`src/rtl/aes_pkg.sv`:
```
// -----------------------------------------------------------------------------
// aes_pkg
// Shared definitions for the AES round scheduler: controller state encoding,
// round count and key/schedule widths.
// No ports (package).
// -----------------------------------------------------------------------------
package aes_pkg;

    localparam int NUM_ROUNDS = 10;
    localparam int KEY_W      = 128;
    localparam int SCHED_W    = 1408;   // (NUM_ROUNDS + 1) round keys
    localparam int RND_W      = 4;

    localparam logic [RND_W-1:0] LAST_RND = RND_W'(NUM_ROUNDS);

    typedef enum logic [2:0] {
        ST_IDLE  = 3'd0,
        ST_KLOAD = 3'd1,
        ST_KEXP  = 3'd2,
        ST_READY = 3'd3,
        ST_ROUND = 3'd4,
        ST_DONE  = 3'd5
    } state_t;

endpackage

```
`src/rtl/aes_round_sched_if.sv`:
```
// -----------------------------------------------------------------------------
// aes_round_sched_if
// Host-side handshakes of the AES round scheduler.
//   key_req / key_in / key_ack : key-load request, key, one-cycle acknowledge
//   in_valid / in_ready        : block-request handshake
//   out_valid / out_ready      : result handshake
// Modports: master = host, slave = scheduler.
// -----------------------------------------------------------------------------
interface aes_round_sched_if;
    import aes_pkg::*;

    logic             key_req;
    logic [KEY_W-1:0] key_in;
    logic             key_ack;
    logic             in_valid;
    logic             in_ready;
    logic             out_valid;
    logic             out_ready;

    modport master (
        output key_req, key_in, in_valid, out_ready,
        input  key_ack, in_ready, out_valid
    );

    modport slave (
        input  key_req, key_in, in_valid, out_ready,
        output key_ack, in_ready, out_valid
    );

endinterface

```
`src/rtl/aes_rk_select.sv`:
```
// -----------------------------------------------------------------------------
// aes_rk_select
// 11-way round-key multiplexer. Round key r sits at
// i_sched[SCHED_W-1-KEY_W*r -: KEY_W]. Output is zero when i_en is low.
// Ports:
//   i_sched : full key schedule (11 x 128 bits)
//   i_round : round index 0..10
//   i_en    : select enable
//   o_key   : selected round key
// -----------------------------------------------------------------------------
module aes_rk_select
    import aes_pkg::*;
(
    input  logic [SCHED_W-1:0] i_sched,
    input  logic [RND_W-1:0]   i_round,
    input  logic               i_en,
    output logic [KEY_W-1:0]   o_key
);

    always_comb begin
        o_key = '0;
        for (int r = 0; r <= NUM_ROUNDS; r++) begin
            if (i_en && (i_round == RND_W'(r))) begin
                o_key = i_sched[SCHED_W-1-KEY_W*r -: KEY_W];
            end
        end
    end

endmodule

```
`src/rtl/aes_round_sched.sv`:
```
// -----------------------------------------------------------------------------
// aes_round_sched
// Control FSM sequencing an AES-128 key load through an external keyexpansion
// block and then stepping a round datapath through rounds 0..10 per block.
// Optional macro: AES_SCHED_TIMEOUT_EN adds a KEXP watchdog (TIMEOUT_CYCLES)
// and the sticky kx_timeout output.
// Ports:
//   clk, rst             : clock, asynchronous active-low reset
//   host                 : key / block / result handshakes (slave modport)
//   kx_key, kx_start     : registered key and start pulse to keyexpansion
//   kx_finish, kx_out    : keyexpansion done and its 11 round keys
//   rd_load/step/last    : round-datapath controls
//   rd_key, rd_round     : current round key and index (0 when idle)
//   busy                 : high outside IDLE and READY
//   kx_timeout           : sticky abort flag (AES_SCHED_TIMEOUT_EN only)
// -----------------------------------------------------------------------------
module aes_round_sched
    import aes_pkg::*;
#(
    parameter int TIMEOUT_CYCLES = 64
)
(
    input  logic               clk,
    input  logic               rst,
    aes_round_sched_if.slave   host,
    output logic [KEY_W-1:0]   kx_key,
    output logic               kx_start,
    input  logic               kx_finish,
    input  logic [SCHED_W-1:0] kx_out,
    output logic               rd_load,
    output logic               rd_step,
    output logic               rd_last,
    output logic [KEY_W-1:0]   rd_key,
    output logic [RND_W-1:0]   rd_round,
    output logic               busy
`ifdef AES_SCHED_TIMEOUT_EN
    ,
    output logic               kx_timeout
`endif
);

    localparam int TMO_W = $clog2(TIMEOUT_CYCLES + 1);

    state_t             r_state;
    logic [KEY_W-1:0]   r_kx_key;
    logic               r_kx_start;
    logic               r_key_ack;
    logic               r_rd_load;
    logic               r_rd_step;
    logic               r_rd_last;
    logic [RND_W-1:0]   r_rd_round;
    logic               r_out_valid;

    logic               w_in_ready;
    logic               w_key_accept;
    logic               w_block_accept;

`ifdef AES_SCHED_TIMEOUT_EN
    logic [TMO_W-1:0]   r_tmo_cnt;
    logic               r_kx_timeout;
    assign kx_timeout = r_kx_timeout;
`else
    // Keeps TIMEOUT_CYCLES referenced when the watchdog is compiled out.
    logic [TMO_W-1:0]   w_unused_tmo;
    assign w_unused_tmo = '0;
`endif

    // key_req is still high during the key_ack cycle (the requester drops it
    // only after seeing the ack), so READY must not re-accept it then.
    assign w_key_accept   = host.key_req &&
                            ((r_state == ST_IDLE) ||
                             ((r_state == ST_READY) && !r_key_ack));
    assign w_in_ready     = (r_state == ST_READY) && !host.key_req;
    assign w_block_accept = host.in_valid && w_in_ready;

    always_ff @(posedge clk or negedge rst) begin
        if (!rst) begin
            r_state      <= ST_IDLE;
            r_kx_key     <= '0;
            r_kx_start   <= 1'b0;
            r_key_ack    <= 1'b0;
            r_rd_load    <= 1'b0;
            r_rd_step    <= 1'b0;
            r_rd_last    <= 1'b0;
            r_rd_round   <= '0;
            r_out_valid  <= 1'b0;
`ifdef AES_SCHED_TIMEOUT_EN
            r_tmo_cnt    <= '0;
            r_kx_timeout <= 1'b0;
`endif
        end else begin
            r_kx_start <= 1'b0;
            r_key_ack  <= 1'b0;
            if (w_key_accept) begin
                r_kx_key   <= host.key_in;
                r_kx_start <= 1'b1;
                r_state    <= ST_KLOAD;
`ifdef AES_SCHED_TIMEOUT_EN
                r_kx_timeout <= 1'b0;
`endif
            end else begin
                case (r_state)
                    ST_KLOAD: begin
                        r_state <= ST_KEXP;
`ifdef AES_SCHED_TIMEOUT_EN
                        r_tmo_cnt <= '0;
`endif
                    end
                    ST_KEXP: begin
                        if (kx_finish) begin
                            r_key_ack <= 1'b1;
                            r_state   <= ST_READY;
                        end
`ifdef AES_SCHED_TIMEOUT_EN
                        else if (r_tmo_cnt == TMO_W'(TIMEOUT_CYCLES - 1)) begin
                            r_kx_timeout <= 1'b1;
                            r_state      <= ST_IDLE;
                        end else begin
                            r_tmo_cnt <= r_tmo_cnt + 1'b1;
                        end
`endif
                    end
                    ST_READY: begin
                        if (w_block_accept) begin
                            r_rd_load  <= 1'b1;
                            r_rd_round <= '0;
                            r_state    <= ST_ROUND;
                        end
                    end
                    ST_ROUND: begin
                        if (r_rd_round == LAST_RND) begin
                            r_rd_load   <= 1'b0;
                            r_rd_step   <= 1'b0;
                            r_rd_last   <= 1'b0;
                            r_rd_round  <= '0;
                            r_out_valid <= 1'b1;
                            r_state     <= ST_DONE;
                        end else begin
                            r_rd_load  <= 1'b0;
                            r_rd_step  <= 1'b1;
                            r_rd_round <= r_rd_round + 1'b1;
                            r_rd_last  <= (r_rd_round == LAST_RND - 1'b1);
                        end
                    end
                    ST_DONE: begin
                        if (host.out_ready) begin
                            r_out_valid <= 1'b0;
                            r_state     <= ST_READY;
                        end
                    end
                    default: r_state <= r_state;
                endcase
            end
        end
    end

    // kx_out is held stable by keyexpansion, so the mux reads it directly.
    aes_rk_select u_rk_select (
        .i_sched (kx_out),
        .i_round (r_rd_round),
        .i_en    (r_rd_load | r_rd_step),
        .o_key   (rd_key)
    );

    assign kx_key         = r_kx_key;
    assign kx_start       = r_kx_start;
    assign host.key_ack   = r_key_ack;
    assign host.in_ready  = w_in_ready;
    assign host.out_valid = r_out_valid;
    assign rd_load        = r_rd_load;
    assign rd_step        = r_rd_step;
    assign rd_last        = r_rd_last;
    assign rd_round       = r_rd_round;
    assign busy           = (r_state != ST_IDLE) && (r_state != ST_READY);

endmodule
```
`src/flat_wrapper.sv`:
```
// flat-port wrapper written by rule: the top's interface ports become plain ports
module aes_round_sched_flat import aes_pkg::*;
#(
    parameter int TIMEOUT_CYCLES = 64
)
  (clk, rst, kx_key, kx_start, kx_finish, kx_out, rd_load, rd_step, rd_last, rd_key, rd_round, busy, host_key_req, host_key_in, host_in_valid, host_out_ready, host_key_ack, host_in_ready, host_out_valid);
  aes_round_sched_if host_i ();
  input  logic clk;
  input  logic rst;
  output logic [KEY_W-1:0] kx_key;
  output logic kx_start;
  input  logic kx_finish;
  input  logic [SCHED_W-1:0] kx_out;
  output logic rd_load;
  output logic rd_step;
  output logic rd_last;
  output logic [KEY_W-1:0] rd_key;
  output logic [RND_W-1:0] rd_round;
  output logic busy;
  input wire logic [$bits(host_i.key_req)-1:0] host_key_req;
  input wire logic [$bits(host_i.key_in)-1:0] host_key_in;
  input wire logic [$bits(host_i.in_valid)-1:0] host_in_valid;
  input wire logic [$bits(host_i.out_ready)-1:0] host_out_ready;
  output wire logic [$bits(host_i.key_ack)-1:0] host_key_ack;
  output wire logic [$bits(host_i.in_ready)-1:0] host_in_ready;
  output wire logic [$bits(host_i.out_valid)-1:0] host_out_valid;
  assign host_i.key_req = host_key_req;
  assign host_i.key_in = host_key_in;
  assign host_i.in_valid = host_in_valid;
  assign host_i.out_ready = host_out_ready;
  assign host_key_ack = host_i.key_ack;
  assign host_in_ready = host_i.in_ready;
  assign host_out_valid = host_i.out_valid;
  aes_round_sched #(.TIMEOUT_CYCLES(TIMEOUT_CYCLES)) u_core (.clk(clk), .rst(rst), .host(host_i), .kx_key(kx_key), .kx_start(kx_start), .kx_finish(kx_finish), .kx_out(kx_out), .rd_load(rd_load), .rd_step(rd_step), .rd_last(rd_last), .rd_key(rd_key), .rd_round(rd_round), .busy(busy));
endmodule
```
`config.mk`:
```
export PLATFORM = ihp-sg13g2
export DESIGN_NAME = aes_round_sched_flat
export DESIGN_NICKNAME = d
export VERILOG_FILES = /design/src/rtl/aes_pkg.sv /design/src/rtl/aes_round_sched_if.sv /design/src/rtl/aes_rk_select.sv /design/src/rtl/aes_round_sched.sv /design/src/flat_wrapper.sv
export SDC_FILE = /design/constraint.sdc
export NUM_CORES = 1
export LEC_CHECK = 0
export BUFFER_PORTS_ARGS = -buffer_cell sg13g2_buf_2
export CAP_MARGIN = 20
export CORE_AREA = 18 18 602 605
export DETAILED_ROUTE_END_ITERATION = 7
export DIE_AREA = 0 0 620 623
export HOLD_SLACK_MARGIN = 0.03
export PLACE_DENSITY = 0.3
export SYNTH_ARGS = -nofsm -noshare
export SYNTH_HDL_FRONTEND = slang
export SYNTH_SLANG_ARGS = --single-unit
```
`constraint.sdc`:
```
create_clock -name clk -period 1.6 [get_ports clk]
set_input_delay 0.16 -clock clk [delete_from_list [all_inputs] [get_ports clk]]
set_output_delay 0.16 -clock clk [all_outputs]
set_load 0.02 [all_outputs]
```
`ihp-sg13g2_excerpts/config.mk`:
```
# Some lines of ihp-sg13g2/config.mk
# The design's config.mk overrides what is set with ?=.
export DONT_USE_CELLS += \
sg13g2_lgcp_1 \
sg13g2_sighold \
sg13g2_slgcp_1 \
sg13g2_dfrbp_2
export MIN_ROUTING_LAYER    ?= Metal2
export MAX_ROUTING_LAYER    ?= Metal5
```
`ihp-sg13g2_excerpts/tech.lef`:
```
# Some lines of ihp-sg13g2/lef/sg13g2_tech.lef
LAYER Metal2
  TYPE ROUTING ;
  DIRECTION VERTICAL ;
  PITCH 0.48 ;
  WIDTH 0.20 ;
END Metal2
LAYER Metal3
  TYPE ROUTING ;
  DIRECTION HORIZONTAL ;
  PITCH 0.42 ;
  WIDTH 0.20 ;
END Metal3
LAYER Metal4
  TYPE ROUTING ;
  DIRECTION VERTICAL ;
  PITCH 0.48 ;
  WIDTH 0.20 ;
END Metal4
LAYER Metal5
  TYPE ROUTING ;
  DIRECTION HORIZONTAL ;
  PITCH 0.42 ;
  WIDTH 0.20 ;
END Metal5
# Some lines of ihp-sg13g2/lef/sg13g2_stdcell.lef
SITE CoreSite
  CLASS CORE ;
  SIZE 0.48 BY 3.78 ;
END CoreSite
```
`ihp-sg13g2_excerpts/setRC.tcl`:
```
# Some lines of ihp-sg13g2/setRC.tcl
# kohm/um and pF/um, for estimates until the routed wires are extracted.
set_layer_rc -layer Metal2 -resistance 2.53519E-03 -capacitance 1.69121E-04
set_layer_rc -layer Metal3 -resistance 1.54329E-03 -capacitance 1.82832E-04
set_layer_rc -layer Metal4 -resistance 6.31424E-04 -capacitance 1.66454E-04
set_layer_rc -layer Metal5 -resistance 6.84051E-04 -capacitance 8.57431E-05
set_wire_rc -signal -resistance 2.07259E-03 -capacitance 1.73072E-04
set_wire_rc -clock -resistance 2.48603E-03 -capacitance 1.44812E-04
```
`ihp-sg13g2_excerpts/cells.lib`:
```
/* An excerpt, not the whole library; the values are those that the flow read. It holds, for a
   selection of cell families, the type with the most total area after synthesis of run 1. It also
   covers part of the worst setup path after layout of run 1. Delay tables are given for some arcs
   of that path, cut to the rows and columns near its slews and loads. Where several tables fit an
   arc's edges, the slowest sets its delay; tables that set no delay on this path are left out.
   Other cells, attributes and tables are omitted. */
/* ihp-sg13g2/lib/sg13g2_stdcell_typ_1p20V_25C.lib */
library (sg13g2_stdcell_typ_1p20V_25C) {
  delay_model : table_lookup;
  capacitive_load_unit (1,pf);
  leakage_power_unit : "1pW";
  time_unit : "1ns";
  voltage_unit : "1V";
  input_threshold_pct_fall : 50;
  input_threshold_pct_rise : 50;
  nom_temperature : 25;
  nom_voltage : 1.2;
  output_threshold_pct_fall : 50;
  output_threshold_pct_rise : 50;
  slew_lower_threshold_pct_fall : 20;
  slew_lower_threshold_pct_rise : 20;
  slew_upper_threshold_pct_fall : 80;
  slew_upper_threshold_pct_rise : 80;
  operating_conditions (sg13g2_stdcell_typ_1p20V_25C) {
    process : 1;
    temperature : 25;
    voltage : 1.2;
  }
  lu_table_template (TIMING_DELAY_7x7ds1) {
    variable_1 : input_net_transition;
    variable_2 : total_output_net_capacitance;
  }
  cell (sg13g2_a221oi_1) {
    area : 14.5152;
    pin (Y) {
      direction : "output";
      function : "!((A1*A2)+(B1*B2)+C1)";
      timing () {
        related_pin : "C1";
        timing_sense : negative_unate;
        timing_type : combinational;
        when : "(!A1 * !A2 * B1 * !B2)";
        cell_rise (TIMING_DELAY_7x7ds1) {
          index_1 ("0.0186, 0.0966");
          index_2 ("0.001, 0.0234");
          values ( \
            "0.0608354, 0.227885", \
            "0.0892334, 0.26018" \
          );
        }
      }
    }
    pin (A1) {
      direction : "input";
      capacitance : 0.00296655;
    }
    pin (A2) {
      direction : "input";
      capacitance : 0.00300247;
    }
    pin (B1) {
      direction : "input";
      capacitance : 0.00292453;
    }
    pin (B2) {
      direction : "input";
      capacitance : 0.00302059;
    }
    pin (C1) {
      direction : "input";
      capacitance : 0.0028559;
    }
  }
  cell (sg13g2_a22oi_1) {
    area : 10.8486;
    cell_leakage_power : 138.865;
    pin (Y) {
      direction : "output";
      function : "!((A1*A2)+(B1*B2))";
    }
    pin (A1) {
      direction : "input";
      capacitance : 0.00310361;
    }
    pin (A2) {
      direction : "input";
      capacitance : 0.00309569;
    }
    pin (B1) {
      direction : "input";
      capacitance : 0.00303787;
    }
    pin (B2) {
      direction : "input";
      capacitance : 0.00301539;
    }
  }
  cell (sg13g2_and3_1) {
    area : 12.7008;
    pin (X) {
      direction : "output";
      function : "(A*B*C)";
      timing () {
        related_pin : "C";
        timing_sense : positive_unate;
        timing_type : combinational;
        cell_fall (TIMING_DELAY_7x7ds1) {
          index_1 ("0.0966, 0.174");
          index_2 ("0.001, 0.0234");
          values ( \
            "0.107598, 0.167", \
            "0.133672, 0.194448" \
          );
        }
      }
    }
    pin (A) {
      direction : "input";
      capacitance : 0.00253572;
    }
    pin (B) {
      direction : "input";
      capacitance : 0.00251441;
    }
    pin (C) {
      direction : "input";
      capacitance : 0.00252248;
    }
  }
  cell (sg13g2_buf_2) {
    area : 9.072;
    pin (X) {
      direction : "output";
      function : "A";
      timing () {
        related_pin : "A";
        timing_sense : positive_unate;
        timing_type : combinational;
        cell_fall (TIMING_DELAY_7x7ds1) {
          index_1 ("0.174, 0.3294, 0.6408, 1.263");
          index_2 ("0.001, 0.0468, 0.078");
          values ( \
            "0.121182, 0.185907, 0.221283", \
            "0.154834, 0.224317, 0.259635", \
            "0.200369, 0.278554, 0.314848", \
            "0.25536, 0.348347, 0.386094" \
          );
        }
      }
    }
    pin (A) {
      direction : "input";
      capacitance : 0.00261926;
    }
  }
  cell (sg13g2_dfrbpq_1) {
    area : 48.9888;
    cell_leakage_power : 510.516;
    pin (Q) {
      direction : "output";
      function : "IQ";
      timing () {
        related_pin : "CLK";
        timing_sense : non_unate;
        timing_type : rising_edge;
        cell_rise (TIMING_DELAY_7x7ds1) {
          index_1 ("0.0186, 0.0966");
          index_2 ("0.001, 0.0234");
          values ( \
            "0.156312, 0.221556", \
            "0.193883, 0.259702" \
          );
        }
      }
    }
    pin (CLK) {
      direction : "input";
      capacitance : 0.00276968;
    }
    pin (D) {
      direction : "input";
      capacitance : 0.00141962;
    }
    pin (RESET_B) {
      direction : "input";
      capacitance : 0.00508666;
    }
    ff (IQ,IQN) {
      clear : "RESET_B'";
      clocked_on : "CLK";
      next_state : "D";
    }
  }
  cell (sg13g2_mux2_1) {
    area : 18.144;
    cell_leakage_power : 246.339;
    pin (X) {
      direction : "output";
      function : "(!S*A0)+(S*A1)";
    }
    pin (A0) {
      direction : "input";
      capacitance : 0.00278055;
    }
    pin (A1) {
      direction : "input";
      capacitance : 0.00288461;
    }
    pin (S) {
      direction : "input";
      capacitance : 0.00505031;
    }
  }
  cell (sg13g2_mux4_1) {
    area : 38.1024;
    pin (X) {
      direction : "output";
      function : "(A0*(!S0*!S1))+(A1*(S0*!S1))+(A2*(!S0*S1))+(A3*(S0*S1))";
      timing () {
        related_pin : "S1";
        timing_sense : negative_unate;
        timing_type : combinational;
        when : "(A0 * !A2 * !S0)";
        cell_fall (TIMING_DELAY_7x7ds1) {
          index_1 ("0.0186, 0.0966, 0.174");
          index_2 ("0.0234, 0.039, 0.0648");
          values ( \
            "0.187725, 0.227155, 0.288156", \
            "0.220658, 0.260218, 0.320721", \
            "0.241906, 0.281089, 0.341114" \
          );
        }
      }
    }
    pin (A0) {
      direction : "input";
      capacitance : 0.0027824;
    }
    pin (A1) {
      direction : "input";
      capacitance : 0.00275974;
    }
    pin (A2) {
      direction : "input";
      capacitance : 0.00278105;
    }
    pin (A3) {
      direction : "input";
      capacitance : 0.00284281;
    }
    pin (S0) {
      direction : "input";
      capacitance : 0.00824878;
    }
    pin (S1) {
      direction : "input";
      capacitance : 0.00501805;
    }
  }
  cell (sg13g2_nand4_1) {
    area : 10.8864;
    cell_leakage_power : 91.5718;
    pin (Y) {
      direction : "output";
      function : "!(A*B*C*D)";
      timing () {
        related_pin : "A";
        timing_sense : negative_unate;
        timing_type : combinational;
        cell_fall (TIMING_DELAY_7x7ds1) {
          index_1 ("0.174, 0.3294");
          index_2 ("0.001, 0.0234, 0.039");
          values ( \
            "0.101703, 0.302745, 0.426483", \
            "0.128065, 0.362824, 0.492718" \
          );
        }
      }
    }
    pin (A) {
      direction : "input";
      capacitance : 0.00287103;
    }
    pin (B) {
      direction : "input";
      capacitance : 0.00301034;
    }
    pin (C) {
      direction : "input";
      capacitance : 0.00302907;
    }
    pin (D) {
      direction : "input";
      capacitance : 0.00299934;
    }
  }
}
```
# After elaboration in Yosys (flattened, before gate mapping)
# Cells that the tools add are included.
dict set report totals {
  ff_bits 141
}
dict set report classes {
  add_sub_neg 1
  n_eq_ne 23
  n_mux 31
  bitwise_logic 2
  n_reduce_logical 29
}
# operator count
set ops {}
lappend ops {{2-to-1 mux 128 bit} 11}
lappend ops {{equality test 4 x 3 -> 1 bit (second input constant)} 4}
lappend ops {{logical AND 1 bit} 16}
lappend ops {{2-to-1 mux 3 bit} 5}
lappend ops {{one-hot mux 3 bit (5 select lines)} 1}
lappend ops {{equality test 4 bit (second input constant)} 3}
lappend ops {{2-to-1 mux 1 bit} 9}
lappend ops {{inequality test 3 x 2 -> 1 bit (second input constant)} 3}
lappend ops {{equality test 4 x 2 -> 1 bit (second input constant)} 2}
lappend ops {{2-to-1 mux 4 bit} 2}
lappend ops {{one-hot mux 4 bit (2 select lines)} 1}
lappend ops {{equality test 3 x 2 -> 1 bit (second input constant)} 2}
lappend ops {{equality test 3 bit (second input constant)} 2}
lappend ops {{inequality test 3 x 1 -> 1 bit (second input constant)} 2}
lappend ops {{nonzero test 6 bit} 1}
lappend ops {{AND reduction 5 bit} 1}
lappend ops {{adder 4 x 1 -> 4 bit (second input constant)} 1}
lappend ops {{equality test 4 x 1 -> 1 bit (second input constant)} 1}
lappend ops {{zero test 4 bit} 1}
lappend ops {{inequality test 2 x 1 -> 1 bit (second input constant)} 2}
lappend ops {{one-hot mux 1 bit (2 select lines)} 2}
lappend ops {{AND reduction 4 bit} 1}
lappend ops {{nonzero test 2 bit} 2}
lappend ops {{equality test 3 x 1 -> 1 bit (second input constant)} 1}
lappend ops {{other kinds (9)} 10}

# Logic depth before layout (Yosys ltp)
# Gate-level depths: netlist of run 1.
dict set report logic_depth {
  ltp_word 13
  mapped_depth 9
}

# Cells and area by module
# A second synthesis of run 1 with hierarchy kept.
dict set report unflattened {
  hier_cells 1726
  hier_area_um2 28455.3
}
# module n_inst cells_per_inst area_per_inst_um2 seq_area_each_um2
set modules_own_cells {}
lappend modules_own_cells {aes_rk_select 1 1376 18015.4 0.0}
lappend modules_own_cells {aes_round_sched 1 350 10440.0 6907.4}

# Worst setup path after synthesis of run 1
# Ideal clock, no wire load.
dict set report synth_timing {
  kind {register to output}
  from {reg u_core.r_rd_round[1] (netlist: u_core.rd_round[1])}
  to {out rd_key[12]}
  arrival_time_ns 1.232
  path_slack_ns 0.208
  path_stages_with_launch 8
  path_buffers 4
  cell_sequence {dfrbpq_1 > buf_4 > buf_8 > buf_4 > buf_2 > mux2_1 > a22oi_1 > nand4_1}
}
dict set report synth_between {
  elab_chain_len 13
  word_cells_on_any_way 33
}
# element line_no
set synth_lines {}
lappend synth_lines {{from (decl)} aes_round_sched.sv:51} ;# logic [RND_W-1:0] r_rd_round;
lappend synth_lines {{from (signal assigned)} aes_round_sched.sv:141} ;# r_rd_round <= r_rd_round + 1'b1;
lappend synth_lines {{zero test 4 bit} aes_rk_select.sv:23} ;# if (i_en && (i_round == RND_W'(r))) begin
lappend synth_lines {{logical AND 1 bit} aes_rk_select.sv:23}
lappend synth_lines {{2-to-1 mux 128 bit (10 in a row)} aes_rk_select.sv:23}
lappend synth_lines {{2-to-1 mux 128 bit *} aes_rk_select.sv:23}
lappend synth_lines {{to (decl)} flat_wrapper.sv:17} ;# output logic [KEY_W-1:0] rd_key;
# Every way passes the cells marked *; elsewhere a longest branch is shown, timed or not.

# Final worst setup path of run 1
dict set report layout_timing {
  from {reg u_core.r_rd_round[0] (netlist: u_core.rd_round[0])}
  to {out rd_key[32]}
}
# Same word-level chain as after synthesis.

# Use of the excerpt's cells after synthesis of run 1
# cell_type count area_um2
set synth_cells_by_type {}
lappend synth_cells_by_type {mux2_1 420 7620.5}
lappend synth_cells_by_type {dfrbpq_1 141 6907.4}
lappend synth_cells_by_type {a22oi_1 317 3439.0}
lappend synth_cells_by_type {nand4_1 248 2699.8}
lappend synth_cells_by_type {mux4_1 51 1943.2}
lappend synth_cells_by_type {buf_2 111 1007.0}
lappend synth_cells_by_type {a221oi_1 15 217.7}
lappend synth_cells_by_type {and3_1 10 127.0}
lappend synth_cells_by_type {{types not in the excerpt (25)} 523 5960.3}
lappend synth_cells_by_type {{all cells} 1836 29922.0}

# Slew, load and delay along the final worst setup path of run 1
# Loads are pin plus wire capacitance. Wire resistance can move a delay away from a plain table lookup.
dict set report layout_path_start {
  kind {register to output}
  launch_clock_arrival_ns 0.3108
}
# cell_type pins edges wire_delay_in_ns in_slew_ns load_cap_pF cell_delay_ns t_out_ns
set layout_path_arcs {}
lappend layout_path_arcs {dfrbpq_1 CLK->Q rise->rise 0.0000 0.0244 0.0093 0.1833 0.4942}
lappend layout_path_arcs {buf_8 A->X rise->rise 0.0000 0.0475 0.0839 0.1011 0.5953}
lappend layout_path_arcs {buf_8 A->X rise->rise 0.0028 0.0544 0.1083 0.1091 0.7072}
lappend layout_path_arcs {buf_8 A->X rise->rise 0.0106 0.0704 0.0234 0.0898 0.8077}
lappend layout_path_arcs {buf_4 A->X rise->rise 0.0001 0.0270 0.0372 0.1046 0.9123}
lappend layout_path_arcs {mux4_1 S1->X rise->fall 0.0008 0.0521 0.0254 0.2064 1.1194}
lappend layout_path_arcs {and3_1 C->X fall->fall 0.0010 0.1039 0.0048 0.1201 1.2406}
lappend layout_path_arcs {a221oi_1 C1->Y fall->rise 0.0000 0.0284 0.0156 0.1739 1.4145}
lappend layout_path_arcs {nand4_1 A->Y rise->fall 0.0003 0.2528 0.0277 0.3676 1.7824}
lappend layout_path_arcs {buf_2 A->X fall->fall 0.0012 0.3432 0.0241 0.1918 1.9754}
dict set report layout_capture {
  arrival_time_ns 1.9758
  required_ns 1.4400
  path_slack_ns -0.5358
}

==> flow_summary.ini, run 1 <==
[global_route]
antenna_found_initial = 118
grt-ovfl-total = 0
grt_max_degree = 17
grt_usage_pct = 11.3
grt_pass1_wl_um = 420000
first_global_vias = 29000

[cts]
clk_path_buf_depth = 3
cts_tree = built
h-tree-depth = 5
cts_buffers = 49
clock_latency_ns = 0.31
path_clk_slew_ns = 0.02
root_buffer = buf_16
cts.sinks = 141

[pwr]
powerDensity_nw_per_um2 = 894
seqPwrFrac_pct = 14.6
pwr-share-comb_pct = 73.9
p_clk_share_pct = 11.5
p_int_w = 0.0304
p_leak_nw = 18100
power_w = 0.0535
switchingPower_w = 0.0230
ir_worst_vdd_mv = 17.5
netSwitchingFraction_pct = 43.1

[place]
portBuffers = 1809
placed_cells = 4005
gp_congestion = 0.686
place_hpwl_um = 327000
placed_area_um2 = 51700

[critical_path]
cp_slowest_cell = nand4_1
critical_path_class = reg2out
required_ns = 1.44
endpoint_kind = output port
slowest_delay_ns = 0.37
crit_path_frequent_cell = buf_8
worstPathMaxFanout = 7
path_cells = buf_8 > buf_8 > buf_8 > buf_4 > mux4_1 > and3_1 > a221oi_1 > nand4_1 > buf_2
crit_arrival_ns = 1.98
crit_path_start_kind = flip-flop

[detailed_routing]
drc = 0
vias = 28000
drt_iter0_drc = 2614
vias_per_cell = 6.50
routed_wl_um = 354000
drtPass1Iterations = 5
post_drt_wl_per_cell_um = 82.2
route.metal3.wl_um = 175000
route.antenna.remaining_nets = 0
metal2Wirelength_um = 162000
wl_metal4_um = 12200

[sta]
drv_fanout = 1
drv_slew = 0
clock.fmax_mhz = 468
rsz0062_at_grt = true
finalCritPeriodShare_pct = 133
setup_viol = 128
worst_pin_slew_ns = 0.439
max_slew_margin_pct = 82.5
finalSetupTns_ns = -43.20
hold_viol = 0
period_needed_ns = 2.14
clock_skew_ns = 0.0186
fin_ws_ns = -0.536

[synth]
synth_cell_types = 33
ys_ff_latch = 141
syn_inst = 1836
syn_area_per_cell_um2 = 16.3
ys_seq_area_share_pct = 23.1
yosysWarnings = 1
netlist_area_um2 = 29900
syn_nets = 3378

[finish]
syn_to_final_growth_pct = 99.8
nets = 5813
fin_cells = 4302
drive_above_1_share_pct = 56.6
fin_area_um2 = 59800

[run_status]
status = complete, but fails checks
violations = max-fanout violations, negative setup slack

[floorplanning]
io-pin-count = 1810
fp.dieArea_um2 = 386000
placementRows = 155
nWellTaps = 0
dieHeight_um = 623
dieWidth_um = 620
coreArea_um2 = 342000
initial_core_util_pct = 8.75

[hold_path]
hp-class = in2reg

[run]
drv_cap = 0
## metal layers
metal / track usage (%) / vias to the layer above / share of wire [%]
Metal5: 0.427 / - / 1.1
Metal3: 20.3 / 1231 / 50
Metal1: - / 12400 / -
Metal2: 23.9 / 14100 / 46
Metal4: 0.648 / 213 / 3.4
## final timing paths
kind	from	endpoint	slack [ns]	cells past startpoint
max in group asynchronous	rst	u_core.kx_key[71]$_DFFE_PN0P_	0.88	3
min in group asynchronous	rst	u_core.kx_key[83]$_DFFE_PN0P_	0.15	1
worst min-delay path	host_key_in[45]	u_core.kx_key[45]$_DFFE_PN0P_	0.08	2
worst max register to register	u_core.r_state[1]$_DFFE_PN0P_	u_core.kx_key[57]$_DFFE_PN0P_	0.25	6
worst max-delay path	u_core.rd_round[0]$_DFFE_PN0P_	rd_key[32]	-0.54	9
worst min register to register	u_core.rd_last$_DFFE_PN0P_	u_core.rd_last$_DFFE_PN0P_	0.31	2
## flip-flops by register name, summed over array words and instances, names as in the netlist
name / flops
u_core.rd_load: 1
u_core.rd_step: 1
u_core.host.key_ack: 1
u_core.rd_round: 4
u_core.r_state: 3
u_core.kx_key: 128
u_core.host.out_valid: 1
u_core.rd_last: 1
u_core.kx_start: 1
## Yosys cell counts
master,number,share of area [%]
mux2_1,420,25
a22oi_1,317,11
nand4_1,248,9.0
dfrbpq_1,141,23
nand2_1,114,2.8
buf_2,111,3.4
buf_4,68,3.3
nand2b_1,52,1.6
mux4_1,51,6.5
o21ai_1,48,1.5
and4_1,34,1.6
buf_8,29,2.3
nand3_1,28,0.85
inv_1,22,0.40
buf_1,17,0.41
nor3_1,16,0.49
a221oi_1,15,0.73
a21oi_1,13,0.39
and2_1,11,0.33
buf_16,11,1.7
and3_1,10,0.42
nand3b_1,10,0.42
nor2_1,10,0.24
nor3_2,8,0.44
or4_1,8,0.39
a21o_1,6,0.25
nor2b_1,6,0.18
or2_1,4,0.12
nor2b_2,3,0.13
nor4_1,2,0.073
inv_2,1,0.024
nand2_2,1,0.036
nor2_2,1,0.036
## cells in the final DEF, fill, tap and decap left out, types with 3 or more instances in the layout
cell	instances
a21o_1	6
a21oi_1	13
a221oi_1	15
a22oi_1	317
and2_1	10
and3_1	9
and4_1	29
and4_2	5
antennanp	20
buf_1	202
buf_16	110
buf_2	1875
buf_4	126
buf_8	228
dfrbpq_1	136
dfrbpq_2	5
dlygate4sd3_1	128
inv_1	35
mux2_1	395
mux2_2	25
mux4_1	51
nand2_1	102
nand2_2	13
nand2b_1	45
nand2b_2	7
nand3_1	28
nand3b_1	10
nand4_1	248
nor2_1	7
nor2_2	4
nor2b_1	4
nor2b_2	5
nor3_1	9
nor3_2	15
o21ai_1	48
or2_1	3
or4_1	7
## final cells by class
type                    count  area (um2)
clock buffers              49        2220
fillers                 25300      282000
inverters                  23         131
clock inverters            13        70.8
flip-flops and latches    141        6920
multi-input cells        1436       19800
repair buffers           2620       30500
diodes                     20         109
## cell families (layout without fill, tap and decap cells)
| family | count (synthesis) | after routing | synth area share [%] |
|---|---|---|---|
| and+or+nand+nor | 566 | 566 | 19.2 |
| muxes | 471 | 471 | 32.0 |
| AOI/OAI and AO/OA | 399 | 399 | 14.3 |
| buffers and inverters | 259 | 2705 | 11.5 |
| DFF | 141 | 141 | 23.1 |
| other | 0 | 20 | 0 |
## power groups by stage
stage               Sequential [W]  Clock, W  Combinational (W)
global route               0.00794   0.00639             0.0417
floorplan                  0.00867         0             0.0146
detailed placement         0.00784         0             0.0358
global placement           0.00781         0             0.0360
finish                     0.00782   0.00614             0.0395
CTS                        0.00781   0.00618             0.0386
## worst max-delay path, delay by kind of cell (launching register included)
kind,cells,cell delay [ns]
AOI/OAI and AO/OA,1,0.17
buffers and inverters,5,0.59
DFF,1,0.18
muxes,1,0.21
and+or+nand+nor,2,0.49
## metrics by stage
| stage | hold slack (ns) | setup WS, ns | util, % |
|---|---|---|---|
| 3_5_place_dp | 0.302 | -0.443 | 15.1 |
| 6_report | 0.0788 | -0.536 | 17.5 |
| 3_3_place_gp | 0.297 | -0.454 | 15.1 |
| 4_1_cts | 0.0302 | -0.613 | 16.9 |
| 2_1_floorplan | 0.244 | 0.208 | - |
| 5_1_grt | 0.0359 | -0.752 | 17.5 |
## what timing repair did
item	CTS	global route
setup buffers	75	26
endpoints found under the hold margin	91	38
endpoints found under the setup margin	128	174
pin swaps	112	108
hold buffers	91	37
gates cloned	0	0
resized for setup	254	136
Power figures use the tool's default switching activity.
==> inputs of run 2 (changes only) <==
Settings changed: ABC_AREA from default to 1, CORE_AREA 18 18 602 605 to 18 18 603 606, DIE_AREA 0 0 620 623 to 0 0 621 624.
==> flow_summary.ini, run 2 <==
[synth]
synth-simple-area-share_pct = 40.6
synth_xor_area_share_pct = 0.0435
synth_comb_area_leader = simple AND/OR/NAND/NOR gates
synth_cell_types = 28
yosysWarnings = 1
synth-compound-area-share_pct = 11.7
syn_area_per_cell_um2 = 11.2
yosys-top-cells-area = dfrbpq_1 (21%), nand2_1 (12%), o21ai_1 (11%)
netlist.top_cell.by_area = dfrbpq_1
synth_top_cell_area_share_pct = 20.7
synthMuxAreaShare_pct = 6.95
ys_ff_latch = 141
synth_ff_type = dfrbpq_1
synth.most_common_cell = nand2_1
synthTopCellsByCount = nand2_1 (546), inv_1 (421), o21ai_1 (417)
netlist_area_um2 = 33400
syn_inst = 2978
syn_nets = 4520
ys_seq_area_share_pct = 20.7

[cts]
path_clk_slew_ns = 0.02
cts_buffers = 49
cts.sinks = 141
clk_path_buf_depth = 3
cts_tree = built
clock_latency_ns = 0.29
root_buffer = buf_16
h-tree-depth = 5

[floorplanning]
io-pin-count = 1810
placementRows = 155
coreArea_um2 = 343000
fp.dieArea_um2 = 388000
nWellTaps = 0
dieHeight_um = 624
initial_core_util_pct = 9.75
dieWidth_um = 621

[detailed_routing]
route.metal3.wl_um = 167000
post_drt_wl_per_cell_um = 66.2
vias_per_cell = 5.70
routed_wl_um = 360000
metal2Wirelength_um = 181000
route.antenna.remaining_nets = 0
drc = 0
wl_metal4_um = 11000
drt_iter0_drc = 2333
vias = 31000
drtPass1Iterations = 5

[critical_path]
critical_path_class = reg2out
cp_slowest_cell = o21ai_1
slowest_delay_ns = 0.20
required_ns = 1.44
crit_arrival_ns = 1.87
path_cells = nor2_2 > nor3_2 > buf_2 > nand2_2 > buf_8 > buf_16 > buf_8 > buf_8 > buf_16 > buf_16 > buf_16 > o21ai_1 > nor2_1 > nand3_1 > buf_8
cp_num_buf_inv = 9
worstPathMaxFanout = 5
endpoint_kind = output port
crit_path_start_kind = flip-flop
path_delay_family = buffers and inverters

[sta]
drv_fanout = 1
setup_viol = 128
max_slew_margin_pct = 83.6
clock.fmax_mhz = 491
hold_viol = 0
rsz0062_at_grt = true
fin_ws_ns = -0.435
hold_ws_ns = 0.0634
finalSetupTns_ns = -37.76
drv_slew = 0
worst_pin_slew_ns = 0.410
period_needed_ns = 2.03
clock_skew_ns = 0.00681
finalCritPeriodShare_pct = 127

[pwr]
p_leak_nw = 17700
ir_worst_vdd_mv = 29.5
powerDensity_nw_per_um2 = 754

[finish]
syn_to_final_growth_pct = 96.4
drive_above_1_share_pct = 49.8
nFillCells = 25700
nets = 6964
largest_reg_flops = 128
layout_commonest_cell = buf_2
final_cell_mix = buf_2 (1848), nand2_1 (434), inv_1 (432)

[place]
gp_congestion = 0.678
pre_cts_slack_ns = -0.446
place_hpwl_um = 329000
portBuffers = 1809

[hold_path]
hp-class = in2reg

[global_route]
grt_pass1_wl_um = 432000
grt-ovfl-total = 0
grt_usage_pct = 11.4
grt_max_degree = 17
antenna_found_initial = 94
first_global_vias = 32400

[run_status]
status = complete, but fails checks
violations = max-fanout violations, negative setup slack

[run]
drv_cap = 0
-- run 2: changes by cell type after synthesis, moves of 77 or more --
cell | before | now
a22oi_1 | 317 | 0
buf_2 | 111 | 34
buf_8 | 29 | 106
inv_1 | 22 | 421
mux2_1 | 420 | 128
nand2_1 | 114 | 546
nand3_1 | 28 | 384
nand4_1 | 248 | 0
nor2_1 | 10 | 254
nor2b_1 | 6 | 333
nor3_1 | 16 | 101
o21ai_1 | 48 | 417
-- run 2: layout make-up --
cell class | count | area, um2 | area share [%]
Clock inverter | 13 | 70.8 | 0.108
Timing Repair Buffer | 2591 | 32700 | 49.9
Multi-Input combinational cell | 2205 | 21000 | 32.0
Clock buffer | 49 | 2220 | 3.39
Sequential cell | 141 | 6920 | 10.5
Inverter | 434 | 2590 | 3.94
Antenna cell | 14 | 76.2 | 0.116
-- run 2: cells by family (layout without fill, tap and decap cells) --
kind of cell	after synthesis	after routing
mux	128	128
other cells	0	14
simple gates	1647	1647
xor+xnor	1	1
flops	141	141
buf+inv	632	3087
compound gates	429	429
-- run 2: metrics by stage --
step | util [%] | std cells | power (W) | area (um2)
after floorplan | - | 2978 | 0.0202 | 33400
after global placement | 15.5 | 5144 | 0.0360 | 53000
after detailed placement | 15.5 | 5144 | 0.0359 | 53000
after CTS | 18.1 | 5359 | 0.0471 | 61800
after global routing | 19.1 | 5444 | 0.0521 | 65600
final | 19.2 | 5447 | 0.0494 | 65600
-- run 2: metal layers --
layer / vias to the layer above / part of all wire (%) / track usage [%]
Metal1: 14500 / - / -
Metal2: 15300 / 50 / 26.6
Metal3: 1121 / 46 / 19.4
Metal4: 106 / 3.1 / 0.308
Metal5: - / 0.38 / 0.0363
-- run 2: worst paths after layout --
kind                                                start                       endpoint  slack, ns  cells past startpoint
hold / removal                             host_key_in[3]   u_core.kx_key[3]$_DFFE_PN0P_       0.06                      2
min in group asynchronous                             rst  u_core.kx_key[82]$_DFFE_PN0P_       0.28                      2
max in group asynchronous                             rst   u_core.kx_key[1]$_DFFE_PN0P_       0.78                      4
hold reg to reg             u_core.r_state[2]$_DFFE_PN0P_  u_core.r_state[2]$_DFFE_PN0P_       0.30                      2
setup reg to reg           u_core.rd_round[1]$_DFFE_PN0P_  u_core.r_state[1]$_DFFE_PN0P_       0.21                     14
setup / recovery               u_core.rd_step$_DFFE_PN0P_                     rd_key[36]      -0.43                     15
-- run 2: what timing repair did --
| item | 4_1_cts | 5_1_grt |
|---|---|---|
| pin swaps | 202 | 232 |
| gates resized for setup | 575 | 408 |
| hold endpoints to repair | 59 | 0 |
| hold buffers | 59 | 0 |
| setup buffers | 110 | 99 |
| endpoints found under the setup margin | 128 | 129 |
-- run 2: power by group --
| group | switching [W] | internal (W) |
|---|---|---|
| logic | 0.0185 | 0.0168 |
| clock network | 0.00163 | 0.00446 |
| registers | 0.000784 | 0.00726 |
| total | 0.0209 | 0.0285 |
==> inputs of run 3 (changes only) <==
Settings changed: CELL_PAD_IN_SITES_DETAIL_PLACEMENT from default to 1, CELL_PAD_IN_SITES_GLOBAL_PLACEMENT from default to 2, CORE_AREA 18 18 603 606 to 18 18 605 608, DIE_AREA 0 0 621 624 to 0 0 623 626, PLACE_DENSITY 0.3 to 0.43.
==> flow_summary.ini, run 3 (synthesis results as in run 2) <==
[pwr]
powerDensity_nw_per_um2 = 750
p_leak_nw = 17600
power_w = 0.0489
ir_worst_vdd_mv = 18.6

[critical_path]
worstPathMaxFanout = 8
endpoint_kind = output port
crit_path_start_kind = flip-flop
r2r_start = u_core.r_state[0]$_DFFE_PN0P_
path_cells = nor2_2 > nor3_2 > buf_8 > buf_16 > buf_16 > buf_4 > buf_16 > nand3_1 > o21ai_1 > nor2_1 > nand3_1 > buf_2
reg2reg_slack_ns = 0.15
slowest_delay_ns = 0.38
crit_path_frequent_cell = buf_16
crit_arrival_ns = 1.96
crit_start = u_core.rd_step$_DFFE_PN0P_
worstReg2RegEnd = u_core.kx_key[80]$_DFFE_PN0P_
ff2ff_path_depth = 7
critical_path_class = reg2out
cp_slowest_cell = nand3_1
required_ns = 1.44

[cts]
root_buffer = buf_16
h-tree-depth = 5
cts_tree = built
path_clk_slew_ns = 0.02
cts.sinks = 141
clock_latency_ns = 0.29
cts_buffers = 49
clk_path_buf_depth = 3

[sta]
clock_skew_ns = 0.00761
period_needed_ns = 2.12
drv_fanout = 1
setup_viol = 128
drv_slew = 0
max_slew_margin_pct = 81.7
rsz0062_at_grt = true
fin_ws_ns = -0.520
worst_pin_slew_ns = 0.458
clock.fmax_mhz = 472
finalCritPeriodShare_pct = 132
hold_viol = 0

[finish]
final_cell_mix = buf_2 (1869), nand2_1 (475), inv_1 (432)
nFillCells = 26600
final-seq-area_um2 = 6920
syn_to_final_growth_pct = 95.2
fin_cells = 5454
drive_above_1_share_pct = 49.6
nets = 6978
largest_reg_flops = 128
layout_commonest_cell = buf_2
multi_input_area_um2 = 21000

[detailed_routing]
route.antenna.remaining_nets = 0
drtPass1Iterations = 5
drc = 0
drt_iter0_drc = 2137
routed_wl_um = 362000
post_drt_wl_per_cell_um = 66.4
vias = 30800
vias_per_cell = 5.65

[global_route]
grt_usage_pct = 11.4
first_global_vias = 33200
grt-ovfl-total = 0
grt_max_degree = 17
antenna_found_initial = 54
grt_pass1_wl_um = 435000

[place]
portBuffers = 1809
placed_cells = 5210
pre_cts_slack_ns = -0.571
gp_congestion = 0.650
place_hpwl_um = 332000

[hold_path]
hp-start = kx_finish
holdPathStages = 2
worst_hold_path.endpoint = u_core.host.key_ack$_DFF_PN0_
hp-class = in2reg

[floorplanning]
fp.dieArea_um2 = 390000
coreArea_um2 = 344000
dieHeight_um = 626
dieWidth_um = 623
placementRows = 155
io-pin-count = 1810
nWellTaps = 0
initial_core_util_pct = 9.72

[run]
drv_cap = 0

[run_status]
status = complete, but fails checks
violations = max-fanout violations, negative setup slack
[run 3: cell count changes in the layout (fill, tap and decap cells not counted), sizes merged]
cell,delta
dlygate4sd3,-23
buf,+37
antennanp,-7
[run 3: cell type report]
cell class	count	share of cell area (%)
repair buffers	2605	49.8
multi-input cells	2205	32.1
flip-flops and latches	141	10.6
inverters	434	3.90
clock buffers	49	3.41
clock inverters	13	0.109
diodes	7	0.0584
[run 3: worst max-delay path by stage]
stage,to,slack (ns),cells past startpoint
after global routing,rd_key[103],-0.66,11
after CTS,rd_key[103],-0.58,11
final,rd_key[2],-0.52,12
after floorplan,rd_key[122],0.35,10
after detailed placement,rd_key[103],-0.57,11
after global placement,rd_key[103],-0.60,11
[run 3: where the power goes]
part	internal [W]	switching, W
registers	0.00726	0.000678
logic	0.0161	0.0188
clock network	0.00446	0.00161
total	0.0279	0.0211
[run 3: per-layer routing]
metal | wire length, um | up-vias | part of all wire (%) | GRT usage [%]
Metal1 | - | 14500 | - | -
Metal2 | 188000 | 15600 | 52 | 26.9
Metal3 | 167000 | 698 | 46 | 19.2
Metal4 | 7310 | 46 | 2.0 | 0.113
Metal5 | 485 | - | 0.13 | 0.0120
[run 3: critical path: cells and delay by family, from the launching register on]
family	cells	cell delay, ns
AO/OA/AOI/OAI	1	0.12
buffers and inverters	6	0.63
flip-flops	1	0.18
AND/OR/NAND/NOR	5	0.73
[run 3: repair_timing]
item                                    4_1_cts  5_1_grt
setup buffers                                97       80
hold endpoints to repair                     35        1
pin swaps                                   201      220
hold buffers                                 35        1
endpoints found under the setup margin      128      141
resized for setup                           587      286
[run 3: metrics by stage]
step	util (%)	hold slack [ns]	setup TNS [ns]	cell area, um2
detailed placement	15.7	0.298	-18.08	54000
global placement	15.7	0.290	-20.23	54000
global route	19.0	0.0303	-67.17	65200
CTS	18.1	0.0301	-49.54	62100
floorplan	-	0.251	0	33400
finish	19.0	0.0452	-42.68	65200
